==> config.mk <==
export PLATFORM = asap7
export DESIGN_NAME = motor_step_accumulator
export DESIGN_NICKNAME = d
export VERILOG_FILES = /design/src/rtl/motor_step_accumulator.sv
export SDC_FILE = /design/constraint.sdc
export NUM_CORES = 1
export LEC_CHECK = 0
export BUFFER_PORTS_ARGS = -buffer_cell BUFx2_ASAP7_75t_R
export CORE_MARGIN = 0.5
export CORE_UTILIZATION = 60
export CORNER = WC
export DETAILED_ROUTE_END_ITERATION = 10
export PLACE_DENSITY = 0.86
export REMOVE_ABC_BUFFERS = 1
export SLEW_MARGIN = 20
export SYNTH_ARGS = -nofsm -noshare
export SYNTH_HDL_FRONTEND = slang
export SYNTH_SLANG_ARGS = --single-unit
==> constraint.sdc <==
# times in ps, capacitances in fF
create_clock -name clk -period 1341 [get_ports clk]
set_input_delay 268.2 -clock clk [delete_from_list [all_inputs] [get_ports clk]]
set_output_delay 268.2 -clock clk [all_outputs]
set_load 2 [all_outputs]
==> src/rtl/motor_step_accumulator.sv <==
// motor_step_accumulator
//   Saturating up/down position counter that moves once per qualified tick.
//   The direction comes from the sign of a signed motor-speed word. In unit
//   mode the count moves by one; in proportional mode it moves by the speed
//   magnitude shifted right, with a minimum of one. A deadband suppresses
//   movement for small speeds, a synchronous load has priority over a tick,
//   and the count saturates at CNT_MIN / CNT_MAX without wrapping.
//
// Ports:
//   clk         system clock, all state on the rising edge
//   resetn      asynchronous active-low reset
//   tickIn      asynchronous update request; one update per rising edge
//   validIn     update qualifier; an update is ignored when low
//   motorSpeed  signed speed (sign = direction, magnitude used in mode 1)
//   mode        0 = unit step, 1 = proportional step
//   load        synchronous load request (priority over a tick)
//   loadValue   value to load, clamped into [CNT_MIN, CNT_MAX]
//   count       position count (registered)
//   atMin       count == CNT_MIN
//   atMax       count == CNT_MAX
//   stepDone    one-cycle pulse when a tick update is applied
module motor_step_accumulator #(
  parameter int WIDTH      = 8,
  parameter int SPEED_W    = 8,
  parameter int CNT_MIN    = 0,
  parameter int CNT_MAX    = 255,
  parameter int RESET_VAL  = 0,
  parameter int DEADBAND   = 0,
  parameter int STEP_SHIFT = 4
) (
  input  logic               clk,
  input  logic               resetn,
  input  logic               tickIn,
  input  logic               validIn,
  input  logic [SPEED_W-1:0] motorSpeed,
  input  logic               mode,
  input  logic               load,
  input  logic [WIDTH-1:0]   loadValue,
  output logic [WIDTH-1:0]   count,
  output logic               atMin,
  output logic               atMax,
  output logic               stepDone
);

  // Signed working width for sum/difference: wide enough that neither the
  // count nor the largest step can overflow before clamping.
  localparam int SUM_W = ((WIDTH > SPEED_W) ? WIDTH : SPEED_W) + 2;

  localparam logic [WIDTH-1:0]        MIN_V = WIDTH'(CNT_MIN);
  localparam logic [WIDTH-1:0]        MAX_V = WIDTH'(CNT_MAX);
  localparam logic [WIDTH-1:0]        RST_V = WIDTH'(RESET_VAL);
  localparam logic signed [SUM_W-1:0] MIN_S = SUM_W'(CNT_MIN);
  localparam logic signed [SUM_W-1:0] MAX_S = SUM_W'(CNT_MAX);
  localparam logic [SPEED_W:0]        DB_V  = (SPEED_W + 1)'(DEADBAND);
  localparam logic [SPEED_W:0]        ONE_V = (SPEED_W + 1)'(1);

  logic                      sync1_r, sync2_r, edge_r;
  logic                      tick_pulse_s;
  logic [WIDTH-1:0]          count_r, count_nxt_s;
  logic                      step_done_r, step_done_nxt_s;
  logic [SPEED_W:0]          speed_ext_s, mag_s, shifted_s, step_s;
  logic signed [SUM_W-1:0]   count_ext_s, step_ext_s, load_ext_s;
  logic signed [SUM_W-1:0]   up_s, dn_s;
  logic [WIDTH-1:0]          up_clamp_s, dn_clamp_s, load_clamp_s;

  // Two-flop synchroniser plus edge register for the asynchronous tick.
  always_ff @(posedge clk or negedge resetn) begin
    if (!resetn) begin
      sync1_r <= 1'b0;
      sync2_r <= 1'b0;
      edge_r  <= 1'b0;
    end else begin
      sync1_r <= tickIn;
      sync2_r <= sync1_r;
      edge_r  <= sync2_r;
    end
  end

  // High for exactly one cycle per 0->1 transition of the synchronised tick.
  assign tick_pulse_s = sync2_r & ~edge_r;

  // Speed magnitude, step size and clamped candidate results.
  always_comb begin
    // One extra bit so the most negative speed has a representable magnitude.
    speed_ext_s = {motorSpeed[SPEED_W-1], motorSpeed};
    if (speed_ext_s[SPEED_W]) begin
      mag_s = ~speed_ext_s + ONE_V;
    end else begin
      mag_s = speed_ext_s;
    end

    shifted_s = mag_s >> STEP_SHIFT;
    if (!mode) begin
      step_s = ONE_V;
    end else if (shifted_s == {(SPEED_W + 1){1'b0}}) begin
      step_s = ONE_V;
    end else begin
      step_s = shifted_s;
    end

    count_ext_s = $signed({{(SUM_W - WIDTH){1'b0}}, count_r});
    step_ext_s  = $signed({{(SUM_W - SPEED_W - 1){1'b0}}, step_s});
    load_ext_s  = $signed({{(SUM_W - WIDTH){1'b0}}, loadValue});
    up_s        = count_ext_s + step_ext_s;
    dn_s        = count_ext_s - step_ext_s;

    if (up_s > MAX_S) begin
      up_clamp_s = MAX_V;
    end else begin
      up_clamp_s = up_s[WIDTH-1:0];
    end

    if (dn_s < MIN_S) begin
      dn_clamp_s = MIN_V;
    end else begin
      dn_clamp_s = dn_s[WIDTH-1:0];
    end

    if (load_ext_s < MIN_S) begin
      load_clamp_s = MIN_V;
    end else if (load_ext_s > MAX_S) begin
      load_clamp_s = MAX_V;
    end else begin
      load_clamp_s = loadValue;
    end
  end

  // Next count / stepDone: load wins over a coincident tick, which is dropped.
  always_comb begin
    count_nxt_s     = count_r;
    step_done_nxt_s = 1'b0;
    if (load) begin
      count_nxt_s     = load_clamp_s;
      step_done_nxt_s = 1'b0;
    end else if (tick_pulse_s) begin
      if (!validIn) begin
        count_nxt_s     = count_r;
        step_done_nxt_s = 1'b0;
      end else if (mag_s <= DB_V) begin
        // Inside the deadband: the update is applied as a zero move.
        count_nxt_s     = count_r;
        step_done_nxt_s = 1'b1;
      end else if (motorSpeed[SPEED_W-1]) begin
        count_nxt_s     = dn_clamp_s;
        step_done_nxt_s = 1'b1;
      end else begin
        count_nxt_s     = up_clamp_s;
        step_done_nxt_s = 1'b1;
      end
    end else begin
      count_nxt_s     = count_r;
      step_done_nxt_s = 1'b0;
    end
  end

  // Count and stepDone state registers.
  always_ff @(posedge clk or negedge resetn) begin
    if (!resetn) begin
      count_r     <= RST_V;
      step_done_r <= 1'b0;
    end else begin
      count_r     <= count_nxt_s;
      step_done_r <= step_done_nxt_s;
    end
  end

  assign count    = count_r;
  assign stepDone = step_done_r;
  assign atMin    = (count_r == MIN_V);
  assign atMax    = (count_r == MAX_V);

endmodule

After elaboration in Yosys (flattened, before gate mapping) --
Index checks and enable logic that the tools add are counted.
Word-level totals: register bits after elaboration 12, bits of input ports 22, output and inout port bits 11, word-level logic and storage cells 34
Operators by class: add/sub/neg operators 3, magnitude comparators 3, equal/unequal tests 2, muxes and demuxes 13, bitwise gates (word level) 3, reduce and logical (&&, ||, !) cells 5
Operator list (count):
- 8-bit two-way mux | 7
- 8-bit by 9-bit adder with 10-bit output | 1
- 10-bit by 9-bit greater-than comparator with 1-bit output (second input constant) | 1
- 10-bit by 1-bit < comparator with 1-bit output (second input constant) | 1
- 5-bit two-way mux | 2
- 8-bit by 9-bit subtractor with 10-bit output | 1
- 9-bit by 1-bit adder with 9-bit output (second input constant) | 1
- 9-bit by 1-bit less-or-equal comparator with 1-bit output (second input constant) | 1
- 9-bit logical NOT | 1
- 9-bit two-way mux | 1
- 9-bit inverter | 1
- 8-bit equality test (second input constant) | 1
- 8-bit logical NOT | 1
- 2-bit nonzero test | 2
- 1-bit two-way mux | 3
- 3-bit AND reduction | 1
- 2-bit inequality test (second input constant) | 1
- 1-bit AND | 1
- 1-bit inverter | 1

Longest topological paths before layout --
Gate-level depths: netlist of the first run.
word-level depth 14, depth in mapped cells 12, gate-level depth less buffers 10

Worst setup path before layout of the first run --
Ideal clock, no wire load.
kind in2reg, start in motorSpeed[1], end reg count_r[4], in the netlist count[4], setup time 10.9 ps, arrival 764.0 ps, required time 1330.1 ps, slack 566.0 ps, stages 11, buffers on the path 1, cell sequence OR5x2 > AND3x1 > OA21x2 > INVx1 > FAx1 > MAJx2 > AOI21x1 > XNOR2x2 > AO221x1 > AO32x1 > BUFx3
On the way: cells in the longest elaborated chain, start to end 14, elaborated cells between the ends (all ways) 20, those cells by class add/sub (3); order compare (3); eq/ne (1); mux (10); bitwise (1); reduce/logical (2)
RTL lines:
- from (decl) | line 35 | input logic [SPEED_W-1:0] motorSpeed,
- 9-bit inverter | line 87 | mag_s = ~speed_ext_s + ONE_V;
- 9-bit by 1-bit adder with 9-bit output | line 87
- 9-bit two-way mux (*) | line 86 | if (speed_ext_s[SPEED_W]) begin
- 9-bit logical NOT | line 95 | end else if (shifted_s == {(SPEED_W + 1){1'b0}}) begin
- 5-bit two-way mux | line 95
- 5-bit two-way mux | line 93 | if (!mode) begin
- 8-bit by 9-bit adder with 10-bit output or 8-bit by 9-bit subtractor with 10-bit output (tied branches) | line 104, 105
- 10-bit by 9-bit greater-than comparator with 1-bit output or 10-bit by 1-bit < comparator with 1-bit output (tied branches) | line 107, 113
- 8-bit two-way mux (on tied branches) | line 107, 113
- 8-bit two-way mux | line 143 | end else if (motorSpeed[SPEED_W-1]) begin
- 8-bit two-way mux | line 139 | end else if (mag_s <= DB_V) begin
- 8-bit two-way mux | line 136 | if (!validIn) begin
- 8-bit two-way mux | line 135 | end else if (tick_pulse_s) begin
- 8-bit two-way mux | line 132 | if (load) begin
- to (signal assigned) | line 162 | count_r <= count_nxt_s;
- to (decl) | line 59 | logic [WIDTH-1:0] count_r, count_nxt_s;
Every way passes the cells marked *; elsewhere a longest branch is shown, timed or not. The select of a mux whose other input is x is not followed. A chain may end at the register's enable or synchronous reset.

Worst setup path in the final report of the first run --
start in motorSpeed[7], end reg count_r[4], in the netlist count[4]
On the way: cells in the longest elaborated chain, start to end 14, elaborated cells between the ends (all ways) 20, those cells by class add/sub (3); order compare (3); eq/ne (1); mux (10); bitwise (1); reduce/logical (2)
RTL lines (line):
- 9-bit inverter | 87
- 9-bit by 1-bit adder with 9-bit output | 87
- 9-bit two-way mux | 86
- 9-bit logical NOT | 95
- 5-bit two-way mux | 95
- 5-bit two-way mux | 93
- 8-bit by 9-bit adder with 10-bit output or 8-bit by 9-bit subtractor with 10-bit output (tied branches) | 104, 105
- 10-bit by 9-bit greater-than comparator with 1-bit output or 10-bit by 1-bit < comparator with 1-bit output (tied branches) | 107, 113
- 8-bit two-way mux (on tied branches) | 107, 113
- 8-bit two-way mux | 143
- 8-bit two-way mux | 139
- 8-bit two-way mux | 136
- 8-bit two-way mux | 135
- 8-bit two-way mux | 132
Several ways; a longest one is shown, not always the timed one. The select of a mux whose other input is x is not followed.

==> run metrics, run 1 <==
post-route cell area around 26 sq um; Remaining DRCs 0; global-route wire length before repair 738 um; #FFs+latches synth 12; Yosys cell types 48; RSZ-0062 raised after global routing no; Total Routed Length 453 um; Crit path max-delay family simple AND/OR/NAND/NOR gates; launch point of the critical path motorSpeed[7]; via/cell ratio 7.105; WP depth 10; Largest stage delay, worst path 75 ps; share of cells above drive strength 1 0.4198; Max VDD drop 423.3 uV; final worst setup slack 581.5 ps; status completed; P_leak between 200 and 250 nW; final period utilization 0.5664; Reg-to-Reg Start count[3]; R2R depth 7; Mapped Area 23.58 sq um; Max Freq 1317 MHz; GRT Total Usage 0.1123; worst-path cell chain BUFx2 > INVx2 > AND3x1 > OR4x1 > AOI221x1 > NOR2x1 > FAx1 > XOR2x2 > AO221x1 > AO32x1; Post-synth ARST share 1.000; Multi-input gate area 15.79 sq um; Final Util 0.6715; max_slew headroom 0.4626; nets 239; Placement Setup Slack 519.5 ps; Inserted Clock Buffers 3; post-layout total power 0.02937 mW; Yosys warning count 1; I/O Pins 33; deepest clock path buffer count 2; postcts setup bufs 0; Overflow after GRT 0; Wirelength per Cell 1.756 um; CP Launch Type primary input; PwrDens 1134 nW/um^2; die area 52.82 sq um; Syn Inst Count 182; Top Metal Used M5; Seq. cell area 4.549 sq um; dpl hpwl 364.6 um; fin crit period between 700 and 800 ps; routed wl M3 245 um; post-route ant nets 0; post-CTS sizing 0; H-tree Lvls 1; worst slew pin tran 172.0 ps; # setup viols final 0; num rows 23; Crit Path Category in -> reg; core box area 38.56 sq um; Slowest-stage cell, CP OR4x1; Fin. Hold Viols 0; WL M2 158 um; n_diodes 0; Avg Inst Size Synth between 0.1 and 0.15 sq um; Port-buffer cells 32; Clock Skew between 7 and 8 ps; CP Capture Point count[4]; Hold/Removal Path Class reg -> reg; dpl cell area 25.68 sq um; Starting Density 0.6113; CP bufs+invs 2; Initial DRC Count 38; Fill cells 225; CTS tree built; Max-Cap Viols 0; root buf cell BUFx2; clock sinks 12; routed wl M4 39 um; Final Slew Violations 0; DIE WIDTH 7.268 um; area delta synth->final 9.832%; Post-CTS Hold Buffers 0; Reg clk slew, reported paths slightly above 30 ps; RR Endpoint count[2]; Final GP Congestion 0.5032; Pre-Repair DR Iteration Count 3; vias in the first global route 1670; largest net degree at the start of global routing 22; Worst EP required 1374 ps; Critical Path Fanout Max 21; Vias approximately 1800; register area share after synthesis 0.1929; Skew-Pair Late Insertion Delay a little over 60 ps; setup slack, reg-to-reg 816 ps; Die Ht 7.268 um; ys flop type DFFASRHQNx1; worst endpoint data arrival time slightly below 800 ps; setup_tns 0 ps; CP Capture Type register
[synth_stat cells (3+ instances only)]
master	number	area, sq um
AND2x2	7	0.6124
AND3x1	9	0.7873
AND4x1	7	0.7144
AO21x1	6	0.5249
AOI21x1	5	0.5832
AOI22x1	3	0.4374
BUFx3	3	0.2624
BUFx6f	7	1.021
DFFASRHQNx1	12	4.549
FAx1	3	0.6124
INVx1	23	1.006
NAND2x1	3	0.2624
NOR2x1	5	0.4374
OA211x2	5	0.5832
OA21x2	12	1.225
OA31x2	7	1.531
OAI21x1	4	0.4666
OR3x1	8	0.6998
OR4x1	4	0.4082
OR5x1	4	0.4666
OR5x2	4	0.5249
XOR2x2	3	0.4811
[registers in the layout, indices dropped and copies added, names as in the netlist]
name / count
count: 8
edge_r: 1
stepDone: 1
sync1_r: 1
sync2_r: 1
[worst reg2reg max path, delay by kind of cell (launching register included)]
kind / cells / stage delay (ps)
AND/OR/NAND/NOR: 3 / 166
flip-flops: 1 / 160
AO/OA/AOI/OAI: 3 / 135
buffers and inverters: 1 / 53
[layout make-up]
cell class,instances,area share
Inverter,25,0.04392
Tie cell,12,0.02027
Timing Repair Buffer,32,0.09009
Tap cell,46,0.05180
Clock buffer,3,0.008446
Multi-Input combinational cell,128,0.6098
Sequential cell,12,0.1757
[report_power, final]
group / internal [mW] / switching, mW / leakage, nW / total [mW]
Clock: 0.00180 / 0.00259 / 2.83 / 0.00439
Sequential: 0.00747 / 0.00178 / 29.4 / 0.00928
Combinational: 0.00784 / 0.00766 / 203 / 0.0157
Total: 0.0171 / 0.0120 / 235 / 0.0294
[kinds of logic after synthesis]
kind of cell / share of synthesized area
AND/OR/NAND/NOR: 0.2783
AO/OA/AOI/OAI: 0.3129
buffers and inverters: 0.1354
flip-flops: 0.1929
XOR/XNOR: 0.04143
adder cells (fa/ha/maj): 0.03711
other: 0.001855
[metal layers]
metal  up-vias  track usage
M1         705            -
M6           0            0
M5           0      0.01831
M4          22      0.02136
M3         103       0.2511
M2        1003       0.2506
M7           -            0
[metrics by stage]
stage | hold slack, ps | std cells
after global placement | 68.94 | 255
after floorplan | 67.23 | 177
final | 69.98 | 258
after CTS | 70.26 | 258
after global routing | 73.18 | 258
after detailed placement | 70.63 | 255
[cells in the final DEF (no fill, tap or decap), types with 3 or more instances in the layout]
cell	n
INVx1	23
OR5x2	4
OA211x2	5
TIEHIx1	12
NOR2x1	5
OA31x2	7
BUFx2	35
AND4x1	7
OR3x1	8
AND3x1	9
AOI21x1	5
DFFASRHQNx1	12
OA21x2	12
NAND2x1	3
AND2x2	7
AOI22x1	3
OR5x1	4
XOR2x2	3
OR4x1	4
OAI21x1	4
AO21x1	6
FAx1	3
[how the worst min path moves through the flow]
stage	start	endpoint	slack, ps	cells past startpoint
after floorplan	sync1_r	sync2_r	67	1
after global placement	sync1_r	sync2_r	69	1
after detailed placement	sync1_r	sync2_r	71	1
after CTS	sync1_r	sync2_r	70	1
after global routing	sync1_r	sync2_r	73	1
final	sync1_r	sync2_r	70	1
(Power assumes the default switching activity.)
==> run 2: changes to the inputs <==
--- a/config.mk
+++ b/config.mk
@@ -7,10 +7,10 @@
 export LEC_CHECK = 0
 export BUFFER_PORTS_ARGS = -buffer_cell BUFx2_ASAP7_75t_R
 export CORE_MARGIN = 0.5
-export CORE_UTILIZATION = 60
+export CORE_UTILIZATION = 51
 export CORNER = WC
 export DETAILED_ROUTE_END_ITERATION = 10
-export PLACE_DENSITY = 0.86
+export PLACE_DENSITY = 0.78
 export REMOVE_ABC_BUFFERS = 1
 export SLEW_MARGIN = 20
 export SYNTH_ARGS = -nofsm -noshare
==> constraint.sdc (replaced) <==
# times in ps, capacitances in fF
create_clock -name clk -period 690 [get_ports clk]
set_input_delay 138 -clock clk [delete_from_list [all_inputs] [get_ports clk]]
set_output_delay 138 -clock clk [all_outputs]
set_load 2 [all_outputs]
==> run 2 against run 1 <==
Clock power rose by 85%. Largest power group unchanged. Cell count up 2.7%. Sequential share of layout area down 0.22 points. Sequential cell count unchanged. Via count down 0.11%. Critical path depth grew 1. Die area rose by 15%. Utilization is 9.6 points lower. First-iteration DRC count grew 16%. Combinational power grew 97%. Critical path type unchanged.
==> run metrics, run 2 (same netlist as run 1, synthesis figures left out) <==
clock sinks 12 (unchanged); dpl cell area 26.01 sq um (+1.3%); deepest clock path buffer count 2 (unchanged); RSZ-0062 raised after global routing no; Die Ht 7.799 um (+7.3%); Largest stage delay, worst path 101 ps (+26 ps); highest-count cells in the layout ignoring fill and taps BUFx2 (38), INVx1 (23), OA21x2 (12), DFFASRHQNx1 (12), TIEHIx1 (12); CTS tree built; Max Freq between 1500 and 2000 MHz; setup_tns 0 ps (unchanged); H-tree Lvls 1 (unchanged); post-route cell area 26.23 sq um (+1.3%); max_slew headroom 0.5811 (+0.1185); CP Launch Type primary input; nets 242 (+1.3%); DIE WIDTH 7.799 um (+7.3%); PwrDens 2153 nW/um^2 (+90%); Largest register FFs 8 (unchanged); WHS 68.21 ps (-1.768 ps); fin crit period 609.8 ps; postcts setup bufs 0 (unchanged); core box area 45.56 sq um (+18%); Overflow after GRT 0 (unchanged); Pre-Repair DR Iteration Count 4 (+1); Hold/Removal Path Class reg -> reg; Inserted Clock Buffers 3 (unchanged); post-CTS sizing 0 (unchanged); dpl hpwl 370.2 um (+1.5%); die area 60.82 sq um (+15%); post-route ant nets 0 (unchanged); Post-CTS Hold Buffers 0 (unchanged); n_diodes 0 (unchanged); Worst EP required 741 ps (-633 ps); root buf cell BUFx2; Clock Skew 3.794 ps (-3.222 ps); Max VDD drop 448.0 uV (+5.8%); Final Slew Violations 0 (unchanged); Final GP Congestion 0.5084 (+1.0%); Slowest-stage cell, CP OR5x2; worst slew pin tran 134.0 ps (-37.93 ps); Wirelength per Cell 1.683 um (-4.1%); largest net degree at the start of global routing 14 (-36%); Skew-Pair Late Insertion Delay 59 ps (-2 ps); P_leak 238.0 nW (+1.2%); Port-buffer cells 32 (unchanged); final period utilization 0.8837; Vias 1831 (-0.11%); worst-path cell chain BUFx2 > OR5x2 > AND3x1 > OA21x2 > INVx1 > FAx1 > MAJx2 > AOI21x1 > XNOR2x2 > AO221x1 > AO32x1; vias in the first global route 1680 (+0.60%); Max-Cap Viols 0 (unchanged); Critical Path Fanout Max 6 (-71%); global-route wire length before repair 741 um (+0.41%); GRT Total Usage 0.09765 (-0.01467); Initial DRC Count 44 (+16%); via/cell ratio 6.909 (-2.7%); status completed; Fin. Hold Viols 0 (unchanged); post-layout total power 0.05648 mW (+92%); area delta synth->final 11.25%; # setup viols final 0 (unchanged); most common cell after layout, fill and taps aside BUFx2; worst endpoint data arrival time 660 ps (-132 ps); I/O Pins 33 (unchanged); Remaining DRCs 0 (unchanged); Crit Path Category in -> reg; share of cells above drive strength 1 0.4279 (+0.008096); Reg clk slew, reported paths 30 ps (about the same); Total Routed Length 446 um (-1.5%); num rows 25 (+8.7%); Starting Density 0.5174 (-0.09390); CP Capture Type register
==> run 2: cell types whose count changed in the layout (fill, tap and decap cells not counted) <==
cell / change
BUFx2: +3
==> run 2: metrics by stage <==
step | instances | setup WS, ps | util
final | 265 | 80.25 | 0.5757
after global routing | 265 | 70.68 | 0.5757
after CTS | 265 | 82.14 | 0.5757
after global placement | 262 | 23.98 | 0.5709
after detailed placement | 262 | 18.16 | 0.5709
after floorplan | 177 | 69.41 | -
==> run 2: path summary, 6_finish.rpt <==
| kind | start | end | slack [ps] | cells after the start |
|---|---|---|---|---|
| worst max-delay path | motorSpeed[4] | count[4] | 80 | 11 |
| worst min-delay path | sync1_r | sync2_r | 68 | 1 |
| worst max register to register | count[1] | count[5] | 170 | 7 |
| worst min register to register | sync1_r | sync2_r | 68 | 1 |
| max in group asynchronous | resetn | count[1] | 587 | 1 |
| min in group asynchronous | resetn | count[7] | 79 | 1 |
==> run 2: routing by layer <==
layer | global-route usage | part of all wire | vias to the layer above | wire (um)
M1 | - | - | 711 | -
M3 | 0.2115 | 0.52 | 109 | 233
M2 | 0.2203 | 0.37 | 990 | 163
M7 | 0 | 0 | - | 0
M6 | 0 | 0 | 0 | 0
M5 | 0.01114 | 0.025 | 0 | 11
M4 | 0.02550 | 0.083 | 21 | 37
==> run 2: final cells by class <==
class                           count  area [sq um]
Timing Repair Buffer               35         2.552
Tap cell                           50         1.458
Inverter                           25         1.137
Tie cell                           12        0.5249
Fill cell                         262         19.33
Multi-Input combinational cell    128         15.79
Clock buffer                        3        0.2187
Sequential cell                    12         4.549
==> run 2: power by group <==
group,internal (mW),switching [mW]
Sequential,0.0145,0.00289
Combinational,0.0154,0.0153
Clock,0.00348,0.00463
Total,0.0334,0.0228
==> run 2: worst max-delay path: cells and delay by family <==
family                   cells  cell delay, ps
AO/OA/AOI/OAI                4             155
XOR/XNOR                     1              61
adder cells (fa/ha/maj)      2              98
buffers and inverters        2              65
AND/OR/NAND/NOR              2             142
==> run 3: changes to the inputs <==
==> constraint.sdc (replaced) <==
# times in ps, capacitances in fF
create_clock -name clk -period 690 [get_ports clk]
set_input_delay 0 -clock clk [delete_from_list [all_inputs] [get_ports clk]]
set_output_delay 0 -clock clk [all_outputs]
set_load 2 [all_outputs]
==> run 3 against run 2 <==
Combinational power up 6%. Critical path depth is 3 lower. Count of clock-buffer cells in the layout grew 1. Worst setup slack gained 60 ps. Die area stayed put. Sequential power hardly changed. Routed wire length increased by 7.8%. Fmax increased by 11%. Critical path type is now reg -> reg. Critical endpoint is now count[2].
==> run metrics, run 3 (same netlist as run 1, synthesis figures left out) <==
status completed; CP Capture Type register; Port-buffer cells 32 (unchanged); Starting Density 0.5174 (unchanged); CP Launch Type register; Total Routed Length 481 um (+7.8%); Hold EP count[5]; # setup viols final 0 (unchanged); Worst EP required 744 ps (+4 ps); largest net degree at the start of global routing 22 (+8); Inserted Clock Buffers 3 (unchanged); Clock Skew 5.595 ps (+1.801 ps); PwrDens 2261 nW/um^2 (+5.0%); setup slack, reg-to-reg 140 ps (-30 ps); share of cells above drive strength 1 0.4721 (+0.04420); hold path start loadValue[5]; Critical Path Fanout Max 10 (+4); vias in the first global route 1774 (+5.6%); Initial DRC Count 42 (-4.5%); Remaining DRCs 0 (unchanged); dpl hpwl 374.1 um (+1.1%); Max VDD drop 658.0 uV (+47%); post-route ant nets 0 (unchanged); GRT Total Usage 0.1061 (+0.008418); clock sinks 12 (unchanged); Max Freq 1817 MHz (+11%); Skew-Pair Late Insertion Delay 61 ps (+2 ps); Final GP Congestion 0.5175 (+1.8%); root buf cell BUFx2; I/O Pins 33 (unchanged); Wirelength per Cell 1.700 um (+0.99%); Reg-to-Reg Start count[4]; Max-Cap Viols 0 (unchanged); Fin. Hold Viols 0 (unchanged); hold path depth 3 (+2); die area 60.82 sq um (unchanged); most common cell after layout, fill and taps aside BUFx2; worst endpoint data arrival time 604 ps (-56 ps); post-route cell area 27.64 sq um (+5.4%); area delta synth->final 17.25%; Crit Path Category reg -> reg; DIE WIDTH 7.799 um (unchanged); Vias 1873 (+2.3%); highest-count cells in the layout ignoring fill and taps BUFx2 (55), INVx1 (23), OA21x2 (12), DFFASRHQNx1 (12), TIEHIx1 (12); worst slew pin tran 134.0 ps (+0.01173 ps); max_slew headroom 0.5811 (about the same); n_diodes 0 (unchanged); core box area 45.56 sq um (unchanged); RR Endpoint count[2]; via/cell ratio 6.618 (-4.2%); final period utilization 0.7974 (-0.08629); R2R depth 8 (+1); Final Slew Violations 0 (unchanged); num rows 25 (unchanged); setup_tns 0 ps (unchanged); Largest register FFs 8 (unchanged); post-CTS sizing 0 (unchanged); RSZ-0062 raised after global routing no; CTS tree built; dpl cell area 25.86 sq um (-0.56%); P_leak 257.4 nW (+8.2%); Reg clk slew, reported paths 35 ps (+5 ps); Overflow after GRT 0 (unchanged); Hold/Removal Path Class in -> reg; fin crit period 550.2 ps (-59.54 ps); Die Ht 7.799 um (unchanged); launch point of the critical path count[4]; nets 259 (+7.0%); H-tree Lvls 1 (unchanged); deepest clock path buffer count 2 (unchanged); global-route wire length before repair 791 um (+6.7%); Pre-Repair DR Iteration Count 3 (-1)
## run 3: per-layer routing
| layer | global-route usage | vias up | wire, um |
|---|---|---|---|
| M7 | 0 | - | 0 |
| M6 | 0 | 0 | 0 |
| M5 | 0.01930 | 0 | 11 |
| M4 | 0.02337 | 16 | 48 |
| M3 | 0.2338 | 120 | 254 |
| M2 | 0.2320 | 990 | 167 |
| M1 | - | 747 | - |
## run 3: repair_timing
action                                  4_1_cts  5_1_grt
hold buffers                                 19        0
endpoints found under the setup margin        0        0
hold endpoints to repair                     19        0
setup buffers                                 0        0
## run 3: layout make-up
cell class | count | area (sq um)
fillers | 241 | 17.92
multi-input cells | 128 | 15.79
flip-flops and latches | 12 | 4.549
repair buffers | 52 | 3.791
well taps | 50 | 1.458
inverters | 25 | 1.137
tie cells | 12 | 0.5249
clock buffers | 4 | 0.3937
## run 3: report_power, final
group,switching (mW),internal [mW],leakage (nW)
combinational,0.0159,0.0165,222
clock,0.00518,0.00726,6.13
sequential,0.00291,0.0145,29.4
total,0.0240,0.0383,257
## run 3: worst max path at each step
stage	slack [ps]	cells past startpoint	endpoint
2_1_floorplan	194	7	count[2]
3_3_place_gp	145	10	count[4]
3_5_place_dp	138	10	count[4]
4_1_cts	146	8	count[2]
5_1_grt	133	8	count[2]
6_report	140	8	count[2]
## run 3: per-stage QoR
| step | power [mW] | hold WS (ps) | setup slack (ps) | instances | util |
|---|---|---|---|---|---|
| after floorplan | 0.04119 | -28.25 | 193.8 | 177 | - |
| after global placement | 0.04829 | 6.757 | 145.0 | 260 | 0.5677 |
| after detailed placement | 0.04858 | 6.978 | 138.3 | 260 | 0.5677 |
| after CTS | 0.06232 | 4.770 | 146.4 | 283 | 0.6067 |
| after global routing | 0.06486 | 1.730 | 132.5 | 283 | 0.6067 |
| final | 0.06250 | 4.666 | 139.8 | 283 | 0.6067 |
## run 3: critical path: stages (launching register included)
cell and delay, ps:
DFFASRHQNx1 141, INVx1 55, OR5x2 99, OA21x2 42, OA31x2 53, AND2x2 37
OR3x1 41, AO22x1 42, BUFx2 31
